[src/rtl/prio_stim_gen_if.sv]
// rtl/prio_stim_gen_if.sv - run-control, stimulus and response bundle for prio_stim_gen
interface prio_stim_gen_if #(
    parameter int IN_W    = 24,
    parameter int OUT_W   = 25,
    parameter int STEPS_W = 16
);
    logic               start;
    logic [STEPS_W-1:0] num_steps;
    logic [IN_W-1:0]    stim;
    logic [OUT_W-1:0]   resp;
    logic               resp_vld;
    logic [STEPS_W-1:0] step_idx;
    logic               busy;
    logic               done;
    logic [OUT_W-1:0]   sig;

    modport master (
        output start, num_steps, resp,
        input  stim, resp_vld, step_idx, busy, done, sig
    );

    modport slave (
        input  start, num_steps, resp,
        output stim, resp_vld, step_idx, busy, done, sig
    );
endinterface

[src/rtl/prio_stim_gen.sv]
// rtl/prio_stim_gen.sv - priority-group stimulus engine with optional MISR (PRIO_STIM_MISR_EN)
module prio_stim_gen #(
    parameter int                 IN_W     = 24,
    parameter int                 OUT_W    = 25,
    parameter int                 NGRP     = 3,
    parameter logic [4*NGRP-1:0]  PER_LOG2 = {4'd6, 4'd5, 4'd1},
    parameter int                 STEPS_W  = 16,
    parameter int                 SETTLE   = 1,
    parameter logic [OUT_W-1:0]   POLY     = 25'h1000009
) (
    input  logic           clk,
    input  logic           rst_n,
    prio_stim_gen_if.slave bus
);
    localparam int GW     = IN_W / NGRP;
    localparam int SCNT_W = $clog2(SETTLE + 2);
    // Wide enough that shifting by any 4-bit period exponent reads zeros above STEPS_W.
    localparam int EXT_W  = STEPS_W + GW + 16;

    typedef enum logic [2:0] {
        S_IDLE,
        S_APPLY,
        S_SETTLE,
        S_SAMPLE,
        S_DONE
    } state_t;

    state_t             state;
    logic [STEPS_W-1:0] n_q;
    logic [STEPS_W-1:0] step_q;
    logic [SCNT_W-1:0]  settle_cnt;
    logic [IN_W-1:0]    stim_q;
    logic [IN_W-1:0]    stim_next;
    logic [EXT_W-1:0]   step_ext;
    logic [3:0]         per;
    logic               resp_vld_q;
    logic               busy_q;
    logic               done_q;

    always_comb begin
        stim_next = stim_q;
        step_ext  = EXT_W'(step_q);
        per       = '0;
        for (int g = 0; g < NGRP; g++) begin
            per = PER_LOG2[4*g +: 4];
            if ((step_ext & ((EXT_W'(1) << per) - EXT_W'(1))) == '0)
                stim_next[g*GW +: GW] = GW'(step_ext >> per);
        end
    end

`ifdef PRIO_STIM_MISR_EN
    logic [OUT_W-1:0] sig_q;
    logic [OUT_W-1:0] misr_next;

    assign misr_next = {sig_q[OUT_W-2:0], ^(sig_q & POLY)} ^ bus.resp;

    always_ff @(posedge clk or negedge rst_n) begin
        if (!rst_n) begin
            sig_q <= '0;
        end else if (state == S_IDLE && bus.start) begin
            sig_q <= '0;
        end else if (state == S_SAMPLE) begin
            sig_q <= misr_next;
        end
    end

    assign bus.sig = sig_q;
`else
    assign bus.sig = '0;
`endif

    always_ff @(posedge clk or negedge rst_n) begin
        if (!rst_n) begin
            state      <= S_IDLE;
            n_q        <= '0;
            step_q     <= '0;
            settle_cnt <= '0;
            stim_q     <= '0;
            resp_vld_q <= 1'b0;
            busy_q     <= 1'b0;
            done_q     <= 1'b0;
        end else begin
            resp_vld_q <= 1'b0;
            done_q     <= 1'b0;
            case (state)
                S_IDLE: begin
                    if (bus.start) begin
                        n_q    <= bus.num_steps;
                        step_q <= '0;
                        stim_q <= '0;
                        busy_q <= 1'b1;
                        if (bus.num_steps == '0) begin
                            state  <= S_DONE;
                            done_q <= 1'b1;
                        end else begin
                            state <= S_APPLY;
                        end
                    end
                end
                S_APPLY: begin
                    stim_q     <= stim_next;
                    settle_cnt <= '0;
                    if (SETTLE == 0) begin
                        state      <= S_SAMPLE;
                        resp_vld_q <= 1'b1;
                    end else begin
                        state <= S_SETTLE;
                    end
                end
                S_SETTLE: begin
                    if (settle_cnt == SCNT_W'(SETTLE - 1)) begin
                        state      <= S_SAMPLE;
                        resp_vld_q <= 1'b1;
                    end else begin
                        settle_cnt <= settle_cnt + SCNT_W'(1);
                    end
                end
                S_SAMPLE: begin
                    if (step_q == n_q - STEPS_W'(1)) begin
                        state  <= S_DONE;
                        done_q <= 1'b1;
                    end else begin
                        step_q <= step_q + STEPS_W'(1);
                        state  <= S_APPLY;
                    end
                end
                S_DONE: begin
                    busy_q <= 1'b0;
                    state  <= S_IDLE;
                end
                default: state <= S_IDLE;
            endcase
        end
    end

    assign bus.stim     = stim_q;
    assign bus.resp_vld = resp_vld_q;
    assign bus.step_idx = step_q;
    assign bus.busy     = busy_q;
    assign bus.done     = done_q;
endmodule
[src/flat_wrapper.sv]
// flat-port wrapper written by rule: the top's interface ports become plain ports
module prio_stim_gen_flat 
#(
    parameter int                 IN_W     = 24,
    parameter int                 OUT_W    = 25,
    parameter int                 NGRP     = 3,
    parameter logic [4*NGRP-1:0]  PER_LOG2 = {4'd6, 4'd5, 4'd1},
    parameter int                 STEPS_W  = 16,
    parameter int                 SETTLE   = 1,
    parameter logic [OUT_W-1:0]   POLY     = 25'h1000009
)
  (clk, rst_n, bus_start, bus_num_steps, bus_resp, bus_stim, bus_resp_vld, bus_step_idx, bus_busy, bus_done, bus_sig);
  prio_stim_gen_if #(.IN_W(IN_W), .OUT_W(OUT_W), .STEPS_W(STEPS_W)) bus_i ();
  input  logic clk;
  input  logic rst_n;
  input wire logic [$bits(bus_i.start)-1:0] bus_start;
  input wire logic [$bits(bus_i.num_steps)-1:0] bus_num_steps;
  input wire logic [$bits(bus_i.resp)-1:0] bus_resp;
  output wire logic [$bits(bus_i.stim)-1:0] bus_stim;
  output wire logic [$bits(bus_i.resp_vld)-1:0] bus_resp_vld;
  output wire logic [$bits(bus_i.step_idx)-1:0] bus_step_idx;
  output wire logic [$bits(bus_i.busy)-1:0] bus_busy;
  output wire logic [$bits(bus_i.done)-1:0] bus_done;
  output wire logic [$bits(bus_i.sig)-1:0] bus_sig;
  assign bus_i.start = bus_start;
  assign bus_i.num_steps = bus_num_steps;
  assign bus_i.resp = bus_resp;
  assign bus_stim = bus_i.stim;
  assign bus_resp_vld = bus_i.resp_vld;
  assign bus_step_idx = bus_i.step_idx;
  assign bus_busy = bus_i.busy;
  assign bus_done = bus_i.done;
  assign bus_sig = bus_i.sig;
  prio_stim_gen #(.IN_W(IN_W), .OUT_W(OUT_W), .NGRP(NGRP), .PER_LOG2(PER_LOG2), .STEPS_W(STEPS_W), .SETTLE(SETTLE), .POLY(POLY)) u_core (.clk(clk), .rst_n(rst_n), .bus(bus_i));
endmodule
[config.mk]
export PLATFORM = asap7
export DESIGN_NAME = prio_stim_gen_flat
export DESIGN_NICKNAME = d
export VERILOG_FILES = /design/src/rtl/prio_stim_gen_if.sv /design/src/rtl/prio_stim_gen.sv /design/src/flat_wrapper.sv
export SDC_FILE = /design/constraint.sdc
export NUM_CORES = 1
export LEC_CHECK = 0
export BUFFER_PORTS_ARGS = -buffer_cell BUFx2_ASAP7_75t_R
export CORE_UTILIZATION = 35
export CORNER = TC
export DETAILED_ROUTE_END_ITERATION = 12
export PLACE_DENSITY_LB_ADDON = 0.12
export SYNTH_ARGS = -nofsm -noshare
export SYNTH_HDL_FRONTEND = slang
export SYNTH_SLANG_ARGS = --single-unit
[constraint.sdc]
# times in ps, capacitances in fF
create_clock -name clk -period 410 [get_ports clk]
set_input_delay 82 -clock clk [delete_from_list [all_inputs] [get_ports clk]]
set_output_delay 82 -clock clk [all_outputs]
set_load 0.5 [all_outputs]
[asap7_excerpts/config.mk]
# Excerpt of asap7/config.mk
# A value set with ?= is a default, which the design's own settings replace.
export DONT_USE_CELLS          = *x1p*_ASAP7* *xp*_ASAP7*
export DONT_USE_CELLS          += SDF* ICG*
export PLACE_DENSITY ?= 0.60
export MIN_ROUTING_LAYER       ?= M2
export MIN_CLK_ROUTING_LAYER   ?= M4
export MAX_ROUTING_LAYER       ?= M7
[asap7_excerpts/tech.lef]
# Excerpt of asap7/lef/asap7_tech_1x_201209.lef
LAYER M2
  TYPE ROUTING ;
  DIRECTION HORIZONTAL ;
  WIDTH 0.018 ;
  PITCH 0.045 0.036 ;
END M2
LAYER M3
  TYPE ROUTING ;
  DIRECTION VERTICAL ;
  PITCH 0.036 ;
  WIDTH 0.018 ;
END M3
LAYER M4
  TYPE ROUTING ;
  DIRECTION HORIZONTAL ;
  PITCH 0.048 ;
  WIDTH 0.024 ;
END M4
LAYER M5
  TYPE ROUTING ;
  DIRECTION VERTICAL ;
  PITCH 0.048 ;
  WIDTH 0.024 ;
END M5
LAYER M6
  TYPE ROUTING ;
  DIRECTION HORIZONTAL ;
  PITCH 0.064 ;
  WIDTH 0.032 ;
END M6
LAYER M7
  TYPE ROUTING ;
  DIRECTION VERTICAL ;
  PITCH 0.064 ;
  WIDTH 0.032 ;
  TYPE ROUTING ;
  DIRECTION VERTICAL ;
END M7
# Excerpt of asap7/lef/asap7sc7p5t_28_R_1x_220121a.lef
SITE asap7sc7p5t
  CLASS CORE ;
  SIZE 0.054 BY 0.270 ;
END asap7sc7p5t
[asap7_excerpts/setRC.tcl]
# Excerpt of asap7/setRC.tcl
# kohm/um and fF/um, for estimates until the routed wires are extracted.
set_layer_rc -layer M2 -resistance 4.62311E-02 -capacitance 1.84542E-01
set_layer_rc -layer M3 -resistance 3.63251E-02 -capacitance 1.53955E-01
set_layer_rc -layer M4 -resistance 2.03083E-02 -capacitance 1.89434E-01
set_layer_rc -layer M5 -resistance 1.93005E-02 -capacitance 1.71593E-01
set_layer_rc -layer M6 -resistance 1.18619E-02 -capacitance 1.76146E-01
set_layer_rc -layer M7 -resistance 1.25311E-02 -capacitance 1.47030E-01
set_wire_rc -signal -resistance 3.23151E-02 -capacitance 1.73323E-01
set_wire_rc -clock -resistance 5.13971E-02 -capacitance 1.44549E-01
[asap7_excerpts/cells.lib]
/* An excerpt, not the whole library; the values are those that the flow read. Cells: for some kinds
   of gate, the type with the most instances after synthesis of run 1. It also covers part of the
   worst setup path after layout of run 1. Delay tables are given for some arcs of that path. Units
   and nominal conditions, the same in each file, are given once. Everything else is left out. */
/* asap7/lib/NLDM/asap7sc7p5t_AO_RVT_TT_nldm_211120.lib.gz */
library (asap7sc7p5t_AO_RVT_TT_nldm_211120) {
  delay_model : table_lookup;
  capacitive_load_unit (1,ff);
  leakage_power_unit : "1pW";
  time_unit : "1ps";
  voltage_unit : "1V";
  nom_temperature : 25;
  nom_voltage : 0.7;
  operating_conditions (PVT_0P7V_25C) {
    process : 1;
    temperature : 25;
    voltage : 0.7;
  }
  cell (AO21x1_ASAP7_75t_R) {
    area : 0.08748;
    leakage_power () {
      value : 121.333;
    }
    pin (Y) {
      direction : output;
      function : "(A1 * A2) + (B)";
    }
    pin (A1) {
      direction : input;
      capacitance : 0.556025;
    }
    pin (A2) {
      direction : input;
      capacitance : 0.57002;
    }
    pin (B) {
      direction : input;
      capacitance : 0.570737;
    }
  }
}
/* asap7/lib/NLDM/asap7sc7p5t_INVBUF_RVT_TT_nldm_220122.lib.gz */
library (asap7sc7p5t_INVBUF_RVT_TT_nldm_211120) {
  cell (BUFx2_ASAP7_75t_R) {
    area : 0.0729;
    leakage_power () {
      value : 136.426;
    }
    pin (Y) {
      direction : output;
      function : "A";
    }
    pin (A) {
      direction : input;
      capacitance : 0.534279;
    }
  }
  cell (INVx1_ASAP7_75t_R) {
    area : 0.04374;
    leakage_power () {
      value : 51.1588;
    }
    pin (Y) {
      direction : output;
      function : "!A";
    }
    pin (A) {
      direction : input;
      capacitance : 0.619928;
    }
  }
}
/* asap7/lib/NLDM/asap7sc7p5t_SEQ_RVT_TT_nldm_220123.lib */
library (asap7sc7p5t_SEQ_RVT_TT_nldm_220123) {
  lu_table_template (delay_template_7x7) {
    variable_1 : input_net_transition;
    variable_2 : total_output_net_capacitance;
  }
  cell (DFFASRHQNx1_ASAP7_75t_R) {
    area : 0.37908;
    leakage_power () {
      value : 288.555;
    }
    pin (QN) {
      direction : output;
      function : "IQN";
      timing () {
        related_pin : "CLK";
        timing_sense : non_unate;
        timing_type : rising_edge;
        cell_rise (delay_template_7x7) {
          index_1 ("5, 10, 20, 40, 80, 160, 320");
          index_2 ("0.72, 1.44, 2.88, 5.76, 11.52, 23.04, 46.08");
          values ( \
            "51.286, 56.4726, 65.0016, 79.1087, 103.387, 149.391, 240.437", \
            "53.0107, 58.1956, 66.7304, 80.8384, 105.117, 151.12, 242.151", \
            "56.3661, 61.5683, 70.0939, 84.197, 108.496, 154.343, 245.679", \
            "61.9452, 67.1315, 75.668, 89.7751, 114.05, 160.054, 251.087", \
            "69.8395, 75.034, 83.5705, 97.6775, 121.97, 167.944, 259.157", \
            "80.5917, 85.7686, 94.3048, 108.414, 132.658, 178.637, 269.669", \
            "94.6007, 99.7828, 108.309, 122.414, 146.703, 192.672, 283.54" \
          );
        }
      }
    }
    pin (CLK) {
      direction : input;
      capacitance : 0.462899;
    }
    pin (D) {
      direction : input;
      capacitance : 0.561679;
    }
    pin (RESETN) {
      direction : input;
      capacitance : 0.73979;
    }
    pin (SETN) {
      direction : input;
      capacitance : 1.07945;
    }
    ff (IQN,IQNN) {
      clear : "!SETN";
      clocked_on : "CLK";
      next_state : "!D";
      preset : "!RESETN";
    }
  }
}
/* asap7/lib/NLDM/asap7sc7p5t_SIMPLE_RVT_TT_nldm_211120.lib.gz */
library (asap7sc7p5t_SIMPLE_RVT_TT_nldm_211120) {
  lu_table_template (delay_template_7x7_x1) {
    variable_1 : input_net_transition;
    variable_2 : total_output_net_capacitance;
  }
  cell (NAND2x2_ASAP7_75t_R) {
    area : 0.1458;
    pin (Y) {
      direction : output;
      function : "(!A) + (!B)";
      timing () {
        related_pin : "B";
        timing_sense : negative_unate;
        timing_type : combinational;
        cell_rise (delay_template_7x7_x1) {
          index_1 ("5, 10, 20, 40, 80, 160, 320");
          index_2 ("1.44, 2.88, 5.76, 11.52, 23.04, 46.08, 92.16");
          values ( \
            "8.55846, 11.6375, 17.5814, 29.141, 52.0179, 97.6616, 188.907", \
            "10.295, 13.3457, 19.2224, 30.8196, 53.7091, 99.3381, 190.594", \
            "13.4508, 16.9193, 22.8014, 34.3481, 57.3793, 103.087, 194.19", \
            "17.9853, 22.6464, 30.0821, 42.0118, 64.8345, 110.384, 201.503", \
            "24.4276, 30.8978, 40.9095, 56.0028, 79.8764, 125.16, 216.191", \
            "33.6499, 42.5444, 56.2274, 77.4247, 108.551, 155.981, 247.081", \
            "47.8284, 59.1631, 78.1231, 107.036, 149.713, 212.42, 307.624" \
          );
        }
      }
    }
    pin (A) {
      direction : input;
      capacitance : 1.92205;
    }
    pin (B) {
      direction : input;
      capacitance : 2.03952;
    }
  }
  cell (NOR2x1_ASAP7_75t_R) {
    area : 0.08748;
    leakage_power () {
      value : 82.0628;
    }
    pin (Y) {
      direction : output;
      function : "(!A * !B)";
    }
    pin (A) {
      direction : input;
      capacitance : 1.00136;
    }
    pin (B) {
      direction : input;
      capacitance : 1.01718;
    }
  }
}
Word level (Yosys, flattened, before mapping)
Index checks and enable logic that the tools add are counted.
Storage, ports and cells
  output and inout bits: 68
  bits of input ports: 44
  register bits: 64
Operators by class
  muxes and demuxes: 23
  equality and inequality tests: 12
  reductions and logical operators: 18
  $add $sub $neg: 3
Operator list (count)
  40-bit zero test: 3
  24-bit one-hot mux with 2 select lines: 1
  16-bit two-way mux: 2
  16-bit one-hot mux with 2 select lines: 1
  24-bit two-way mux: 1
  8-bit two-way mux: 3
  16-bit by 1-bit adder with 16-bit output (second input constant): 1
  16-bit == test: 1
  16-bit zero test: 1
  16-bit by 1-bit subtractor with 16-bit output (second input constant): 1
  3-bit two-way mux: 4
  3-bit one-hot mux with 4 select lines: 1
  3-bit AND reduction: 4
  2-bit by 1-bit != test with 1-bit output (second input constant): 4
  2-bit AND reduction: 4
  2-bit nonzero test: 4
  3-bit by 2-bit == test with 1-bit output (second input constant): 2
  1-bit two-way mux: 6
  2-bit != test (second input constant): 3
  1-bit one-hot mux with 2 select lines: 2
  2-bit one-hot mux with 2 select lines: 1
  3-bit by 1-bit == test with 1-bit output (second input constant): 1
  3-bit == test (second input constant): 1
  3-bit zero test: 1
  3 further kinds: 3

Depth between registers and ports, before layout
Gate-level depths: netlist of run 1.
  depth after elaboration: 4
  gate-level depth with buffers: 11

Worst setup path after synthesis of run 1
No wires, ideal clock.
  path type: register to register
  from: register u_core.n_q[3]
  to: register u_core.step_q[8], in the netlist u_core.bus.step_idx[8]
  cell stages (with the launch flop): 11
  path buffers: 3
  setup slack: -3.3 ps
  data required time: 389.5 ps
  period minus slack after synthesis: 413.3 ps
  arrival: 392.8 ps
  cells stage by stage: DFFASRHQNx1 -> AND4x1 -> BUFx2 -> AND3x1 -> XNOR2x2 -> OR5x1 -> OR5x1 -> BUFx6f -> NAND2x2 -> BUFx6f -> AO221x2
On the way
  longest elaborated chain between the ends: 4
RTL lines
  start: declaration: line prio_stim_gen.sv:29  | logic [STEPS_W-1:0] n_q;
  start signal: assignment: line prio_stim_gen.sv:88  | n_q <= bus.num_steps;
  16-bit by 1-bit subtractor with 16-bit output: line prio_stim_gen.sv:119  | if (step_q == n_q - STEPS_W'(1)) begin
  16-bit == test: line prio_stim_gen.sv:119
  2-bit != test (no line)
  3-bit AND reduction (no line)
  end signal: assignment: line prio_stim_gen.sv:123  | step_q <= step_q + STEPS_W'(1);
  end: declaration: line prio_stim_gen.sv:30  | logic [STEPS_W-1:0] step_q;
No other way between the ends.
A chain may end at the register's enable or synchronous reset.

Final worst setup path of run 1
  from: register u_core.n_q[3]
  to: register u_core.step_q[6], in the netlist u_core.bus.step_idx[6]
Same word-level chain as after synthesis.

The excerpt's cells in the synthesized netlist of run 1
Cells by type
  DFFASRHQNx1: count 64, area of all instances 24.261 sq um
  INVx1: count 56, area of all instances 2.449 sq um
  AO21x1: count 44, area of all instances 3.849 sq um
  BUFx2: count 43, area of all instances 3.135 sq um
  NOR2x1: count 28, area of all instances 2.449 sq um
  NAND2x2: count 1, area of all instances 0.146 sq um
  other types (28): count 180, area of all instances 20.864 sq um
  total: count 416, area of all instances 57.154 sq um

Cell delays on the worst setup path of the routed design of run 1
Loads are pin plus wire capacitance. Wire resistance can move a delay away from a plain table lookup.
Launch
  path type: register to register
  clock arrival at the launching flip-flop: 62.9 ps
Arcs
  DFFASRHQNx1: arc CLK to QN, edge in and out rise to rise, wire delay to the input 0.0 ps, input slew 22.4 ps, output load 3.49 fF, cell delay 73.6 ps
  AND4x2: arc A to Y, edge in and out rise to rise, wire delay to the input 0.4 ps, input slew 45.5 ps, output load 5.54 fF, cell delay 54.7 ps
  AND3x1: arc C to Y, edge in and out rise to rise, wire delay to the input 0.9 ps, input slew 36.4 ps, output load 1.61 fF, cell delay 32.9 ps
  XNOR2x2: arc A to Y, edge in and out rise to fall, wire delay to the input 0.1 ps, input slew 21.1 ps, output load 1.17 fF, cell delay 38.1 ps
  OR5x1: arc D to Y, edge in and out fall to fall, wire delay to the input 0.1 ps, input slew 10.9 ps, output load 1.19 fF, cell delay 48.9 ps
  OR5x1: arc D to Y, edge in and out fall to fall, wire delay to the input 0.1 ps, input slew 19.6 ps, output load 2.82 fF, cell delay 59.2 ps
  NAND2x2: arc B to Y, edge in and out fall to rise, wire delay to the input 0.2 ps, input slew 32.1 ps, output load 8.88 fF, cell delay 33.2 ps
  AO221x2: arc A2 to Y, edge in and out rise to rise, wire delay to the input 0.9 ps, input slew 51.3 ps, output load 0.67 fF, cell delay 39.6 ps
End of the path
  arrival: 445.7 ps
  data required time: 458.2 ps
  setup slack: 12.5 ps

==> results.md, run 1 <==
- In this run the count of I/O pins placed on the die edge is 112.
- For the worst setup path, the data required time is 458 ps.
- DFFASRHQNx1 takes more of the synthesized area than any other cell.
- Averaged over all synthesized cells, the footprint is 0.1374 um2.
- The number of hold buffers added after CTS was 0.
- The via count of the first global-routing pass is 3,943.
- The relative max-transition margin is 63.27%.
- The number of rows in the core area is 47.
- Global routing finished with a remaining overflow of 0.
- The most used flip-flop cell after synthesis is DFFASRHQNx1.
- Across the run, the number of max-cap violations was 0.
- In the layout the commonest cells are DFFASRHQNx1, TIEHIx1, BUFx2.
- For the pin with the worst max-slew slack, the measured transition is ~120 ps.
- The count of nets left with antenna violations once routing finished came out at 0.
- Setup violations remaining at the end of the flow were counted as 0.
- The number of storage elements in the synthesis netlist is 64.
- VDD sags by at most approximately 2.2 mV.
- In the post-synthesis netlist, the biggest area contributors are DFFASRHQNx1, AO21x1, BUFx2, XNOR2x2, INVx1.
- In this run the worst path has a maximum fanout of 12.
- The first global-routing pass estimated 1.950 mm of wire.
- Measured along the x axis, the die boundary spans 14.78 um.
- Adding up every negative setup slack in the final design gives 0 ps.
- The data arrival time of the worst path is 446 ps.
- Timing would allow up to approximately 2500 MHz.
- The longest clock path from root to sink contains 2 buffers.
- The count of port buffers added during placement is about 60.
- Counting instances, the worst hold path has a depth of 2.
- The number of cells on the worst reg-to-reg path is 7.
- After synthesis, the share of flip-flops with an asynchronous set or reset is between 90% and 100%.
- The average wire per cell in the routed design is 1.866 um.
- The standard cell core area is around 160 um2.
- The final period utilization is a little over nine tenths.
- Setup repair after global routing left no endpoint under its margin.
- The pin count of the biggest net entering global routing is 65.
- For this run, the post-layout net count is 604.
- The congestion estimate from routability-driven global placement came to roughly 0.54.
- Using the TritonRoute via totals, the vias-per-cell ratio works out to 6.384.
- The H-tree was split into 3 levels.
- For this design the static power due to leakage is 0.04998 uW.
- TritonCTS built the clock tree.
- The filler cells instantiated in the layout total between 900 and 1k.
- For this configuration, the core starts out at a cell density of 35.34%.
- For this run, design rule violations remaining after detail routing come to 0.
- The detailed router finished its first iteration with 85 violations.
- CTS saw 64 sinks.
- In this run the register-to-register setup slack is 12 ps.
- The global router's overall resource usage is just over 7%.
- Cells with a size suffix above 1 make up between 30% and 40% of the layout.
- The die height is 14.78 um.
- The count of cell types in the netlist is 34.
- The sink of the worst hold path is u_core.n_q[6].
- The source of the worst register-to-register timing path is u_core.n_q[3].
- The post-route standard cell area excluding fillers is 69.08 um2.
- Clock-pin slew was measured on the worst setup and hold paths at 24 ps.
- The end-of-flow core utilization is a little over two fifths.
- After layout, the minimum clock period comes to 397.5 ps.
- Dividing total power by cell area gives a power density of 11,260 mW/mm2.
- The hold path startpoint is bus_num_steps[6].
- The cell area after synthesis is 57.15 um2.
- The total die area is 218.4 um2.
- The final layout contains routed wiring with a total length of 1.230 mm.
- The count of endpoints failing hold in the final timing report is 0.
- The number of slew-limit violations in the final report is 0.
- The clock skew after layout is between 4 and 5 ps.
- The type of the tightest min-delay check is in2reg.
- The flow ran to the end, and the final reports show no timing, DRC or antenna violations.
- The top cell type by area accounts for 42.45% of the synthesized area.
- The root buffer cell chosen for the clock tree is BUFx4.
- 0 antenna diodes ended up in the layout.
- STA classifies the critical path startpoint as a register.
- The kind of capture point of the worst setup path is a register.
- The multi-input gate area in the final layout is 26.49 um2.
- The first TritonRoute pass finished after 4 iterations.
- The total number of vias is approximately 4.2k.
- The critical setup path kind is reg2reg.
- Once detailed placement completed, the half-perimeter wirelength came to 930.8 um.
- Sequential cells were found to cover 42.45% of the synthesized design area.
- In this run the critical register-to-register path is captured at u_core.bus.step_idx[6].
- The total area of sequential cells is between 20 and 25 um2.
- The clock latency on the worst-skew pair is 64 ps.
- Clock tree synthesis inserted a total of 9 buffers.
- The cell area reported after detailed placement is 67.11 um2.
- The gate count of the mapped netlist is 416.
- From synthesis to final layout, the design area changed by 20.87%.
- The number of warnings printed during yosys synthesis is 1.
where the power goes:
group	internal, uW	switching (uW)
Combinational	202	217
Clock	64.0	77.4
Sequential	185	33.2
Total	450	328
metrics by stage:
step | hold slack (ps) | instances | worst slack (ps) | power, uW
floorplan | 54.76 | 503 | 1.813 | 571.9
global placement | 57.07 | 641 | 3.446 | 634.9
detailed placement | 57.67 | 641 | 1.224 | 637.2
CTS | 34.21 | 657 | 0.04885 | 777.3
global route | 31.97 | 659 | 0.2348 | 814.6
finish | 36.62 | 659 | 12.48 | 778.1
critical path, stage by stage, from the launching register on:
cell and delay, ps:
DFFASRHQNx1 74, AND4x2 55, AND3x1 33, XNOR2x2 38, OR5x1 49, OR5x1 59
NAND2x2 33, AO221x2 40
Yosys cell counts (4+ instances only):
cell	n
DFFASRHQNx1	64
INVx1	56
AO21x1	44
BUFx2	43
NOR2x1	28
XNOR2x2	17
OR3x1	16
AND2x2	15
AND3x1	13
AND4x1	13
OA21x2	12
AND5x1	10
OAI21x1	10
AOI21x1	9
OR4x1	9
AO32x1	8
OAI22x1	8
XOR2x2	6
OR5x1	5
BUFx6f	4
NAND2x1	4
OA211x2	4
what timing repair did:
action / CTS / global route
resized for setup: 0 / 2
setup buffers: 0 / 2
endpoints found under the setup margin: 0 / 11
state kept, by name, indices dropped and copies added, names as in the netlist:
register,count
u_core.bus.done,1
u_core.bus.busy,1
u_core.state,3
u_core.bus.resp_vld,1
u_core.n_q,16
u_core.bus.step_idx,16
u_core.bus.stim,24
u_core.settle_cnt,2
cell families (layout without fill, tap and decap cells):
group	after synthesis	in the layout	share of synthesized area [%]
AOI/OAI and AO/OA	104	104	19.97
buffers and inverters	105	167	11.10
xor gates and xnor gates	23	23	6.454
and+or+nand+nor	118	118	19.87
DFF	64	64	42.45
other	2	89	0.1531
worst max path at each step:
stage                        startpoint  slack [ps]  depth (start not counted)                      to
final                     u_core.n_q[3]          12                          7  u_core.bus.step_idx[6]
after global routing      u_core.n_q[3]         0.2                          7  u_core.bus.step_idx[6]
after CTS                 u_core.n_q[3]        0.05                          7  u_core.bus.step_idx[6]
after detailed placement  u_core.n_q[3]           1                          7  u_core.bus.step_idx[6]
after global placement    u_core.n_q[3]           3                          7  u_core.bus.step_idx[6]
after floorplan           u_core.n_q[3]           2                         10  u_core.bus.step_idx[8]
final cells by class:
type	count	share of cell area, %
flip-flops and latches	64	35.12
inverters	56	3.546
clock inverters	5	0.6754
well taps	94	3.968
tie cells	89	5.635
multi-input cells	245	38.35
clock buffers	11	1.878
repair buffers	95	10.83
layer usage:
layer,up-vias,global-route usage [%],wire [um]
M1,1609,-,-
M2,2344,16.76,523
M3,200,13.32,558
M4,54,2.455,93
M5,0,2.806,55
M6,0,0,0
M7,-,0,0
No activity file was read; power rests on OpenSTA's default activity.
==> run 2, diff against run 1 <==
- PLACE_DENSITY: unset -> 0.59
- PLACE_DENSITY_LB_ADDON: 0.12 -> unset
==> run 2 against run 1 <==
Against the previous run: first-iteration DRC count increased by 59%; non-clock buffer count decreased by 5; register-to-register slack got worse by 3 ps; hold slack got worse by 3.6 ps; power decreased by 1.1%; via count decreased by 2.4%; combinational power decreased by 2%.
==> results.md, run 2 (synthesis results as in run 1) <==
- The total area of sequential cells is 24.26 um2 (unchanged).
- The number of remaining DRC errors came to 0 (unchanged).
- The worst stage delay on the critical path is 73 ps (about the same).
- In the layout the commonest cells are DFFASRHQNx1, TIEHIx1, BUFx2.
- The upper clock frequency limit is 2500 MHz (-0.64%).
- The filler cell count is 865 (-5.5%).
- The length of routed M3 wiring is 571 um (+2.3%).
- The final non-filler cell total was 654 (-0.76%).
- The standard cell core area is 161.7 um2 (unchanged).
- The run finished with clean final reports.
- The slowest stage of the critical path belongs to the cell DFFASRHQNx1.
- The pin count of the biggest net entering global routing is 38 (-42%).
- The first-pass iteration count of the detailed router is 4 (unchanged).
- The power density normalized to cell area is 11,220 mW/mm2 (-0.43%).
- CTS placed an instance of BUFx4 at the clock tree root.
- The routability congestion estimate from global placement was 0.5494 (+2.2%).
- The detailed-placement wirelength estimate was 937.1 um (+0.68%).
- The count of port buffers added during placement is 61 (unchanged).
- The average wire per cell in the routed design is 1.830 um (-1.9%).
- The number of cells on the worst reg-to-reg path is 7 (unchanged).
- The overflow left after global routing is 0 (unchanged).
- The overall die width is 14.78 um (unchanged).
- The maximum ir drop on the vdd rail is 2.428 mV (+10%).
- The data arrival time of the worst path is 447 ps (+2 ps).
- The largest fanout of any net on the critical path is 12 (unchanged).
- The number of levels in the clock H-tree is 3 (unchanged).
- The total die area is 218.4 um2 (unchanged).
- Traced cell by cell, the critical path runs through AND4x2 > AND3x1 > XNOR2x2 > OR5x1 > OR5x1 > NAND2x2 > AO221x2.
- The kind of capture point of the worst setup path is a register.
- The final count of negative-setup-slack endpoints came to 0 (unchanged).
- The total number of vias was 4,105 (-2.4%).
- The flip-flop count of the largest register, all copies and words added is 24 (unchanged).
- The clock skew after layout came to 4.529 ps (-0.03447 ps).
- The wire length of the first global-routing pass came to 1.904 mm (-2.4%).
- The most frequent cell on the critical path is OR5x1.
- The antenna diode count is 0 (unchanged).
- The count of endpoints failing hold in the final timing report came to 0 (unchanged).
- In this run the critical register-to-register path is captured at u_core.bus.step_idx[6].
- The TritonCTS buffer count is 9 (unchanged).
- The total negative slack is 0 ps (unchanged).
- The layout overhead on the synthesized area is 20.00%.
- The global router's overall resource usage is 7.022% (-0.15 points).
- The average vias per placed instance is 6.277 (-1.7%).
- The critical setup path kind is reg2reg.
- The clock transition at the registers of the reported paths is 22 ps (-2 ps).
- In this run the critical register-to-register path is launched from u_core.n_q[3].
- The time the final worst path needs with I/O delays and setup is 400.1 ps (+2.546 ps).
- The M2 wire length is 469 um (-10%).
- The share of cells above drive strength 1 was 30.18% (-0.44 points).
- The clock latency on the worst-skew pair was 65 ps (about the same).
- The slew of the pin with the lowest slew margin is 131.4 ps (+13.88 ps).
- The type of the tightest min-delay check is in2async.
- The internal reg-to-reg setup slack is 10 ps (-3 ps).
- The cell leakage power came to 0.04902 uW (-1.9%).
- The final period utilization came to 97.58% (+0.62 points).
- The CTS tree is built.
- The final routed wirelength across all metal layers is 1.197 mm (-2.7%).
- The required time of the critical path is 457 ps (about the same).
- The die height is 14.78 um (unchanged).
- The deepest clock path buffer count is 2 (unchanged).
- The number of rows in the core area was 47 (unchanged).
- The kind of start point of the critical path is a register.
- The reported max-cap violation count is 0 (unchanged).
- Setup repair after global routing left no endpoint under its margin.
- The M4 layer wire length in the routed design came to 112 um (+20%).
- The effective utilization at floorplan was 35.34% (unchanged).
- The total power consumption of the routed design was 769.2 uW (-1.1%).
- The multi-input gate area in the final layout came to 26.51 um2 (about the same).
- The number of nets with antenna violations after routing came to 0 (unchanged).
- The total I/O pin count is 112 (unchanged).
- The initial DRC count was 135 (+59%).
- The relative max-transition margin is 58.94% (-4.3 points).
- The number of placed instances with taps included came to 637 (-0.62%).
- The number of slew-limit violations in the final report was 0 (unchanged).
- The via count of the first global-routing pass is 3,935 (-0.20%).
- The number of clock sinks seen by CTS came to 64 (unchanged).
- The total number of nets in the final design was 599 (-0.83%).
==> run 2: cell types whose count changed in the layout (fill, tap and decap cells not counted), sizes merged <==
cell / before / now
INV: 61 / 60
BUF: 106 / 102
==> run 2: how the worst max path moves through the flow <==
stage	startpoint	to	slack, ps
CTS	u_core.n_q[3]	u_core.bus.step_idx[6]	5
finish	u_core.n_q[3]	u_core.bus.step_idx[6]	10
global route	u_core.n_q[3]	u_core.bus.step_idx[6]	0.9
global placement	u_core.n_q[3]	u_core.bus.step_idx[6]	3
detailed placement	u_core.n_q[3]	u_core.bus.step_idx[6]	2
floorplan	u_core.n_q[3]	u_core.bus.step_idx[8]	2
==> run 2: per-layer routing <==
metal	vias up	GRT usage (%)	part of all wire (%)
M1	1599	-	-
M2	2200	15.83	39
M3	251	13.47	48
M4	55	3.008	9.4
M5	0	2.171	3.7
M6	0	0	0
M7	-	0	0
==> run 2: power breakdown <==
group          switching (uW)  internal [uW]  leakage [uW]
Sequential               37.1            185       0.00978
Combinational             213            198        0.0372
Clock                    71.5           64.3       0.00205
Total                     322            447        0.0490
==> run 2: metrics by stage <==
stage	setup WS, ps	hold WS [ps]	instance area (um2)	util, %
floorplan	1.813	54.76	60.97	-
global placement	2.504	57.08	66.76	41.28
detailed placement	2.488	57.57	66.76	41.28
CTS	5.271	33.54	68.47	42.34
global route	0.9151	32.10	68.58	42.41
finish	9.938	33.03	68.58	42.41
==> run 2: critical path, delay by kind of cell (launching register included) <==
kind	cells	cell delay, ps
compound gates	1	40
xor+xnor	1	38
flops	1	73
simple gates	5	231
==> run 2: what timing repair did <==
item,in CTS,in global routing
gates resized for setup,1,2
pin swaps,0,1
setup endpoints to repair,1,4
setup buffers,0,1
hold buffers,0,0
==> run 2: final cells by class <==
type | count | area share (%)
tie cells | 89 | 5.676
flip-flops and latches | 64 | 35.37
repair buffers | 90 | 10.27
clock inverters | 4 | 0.4677
well taps | 94 | 3.997
inverters | 56 | 3.571
clock buffers | 12 | 1.998
multi-input cells | 245 | 38.65
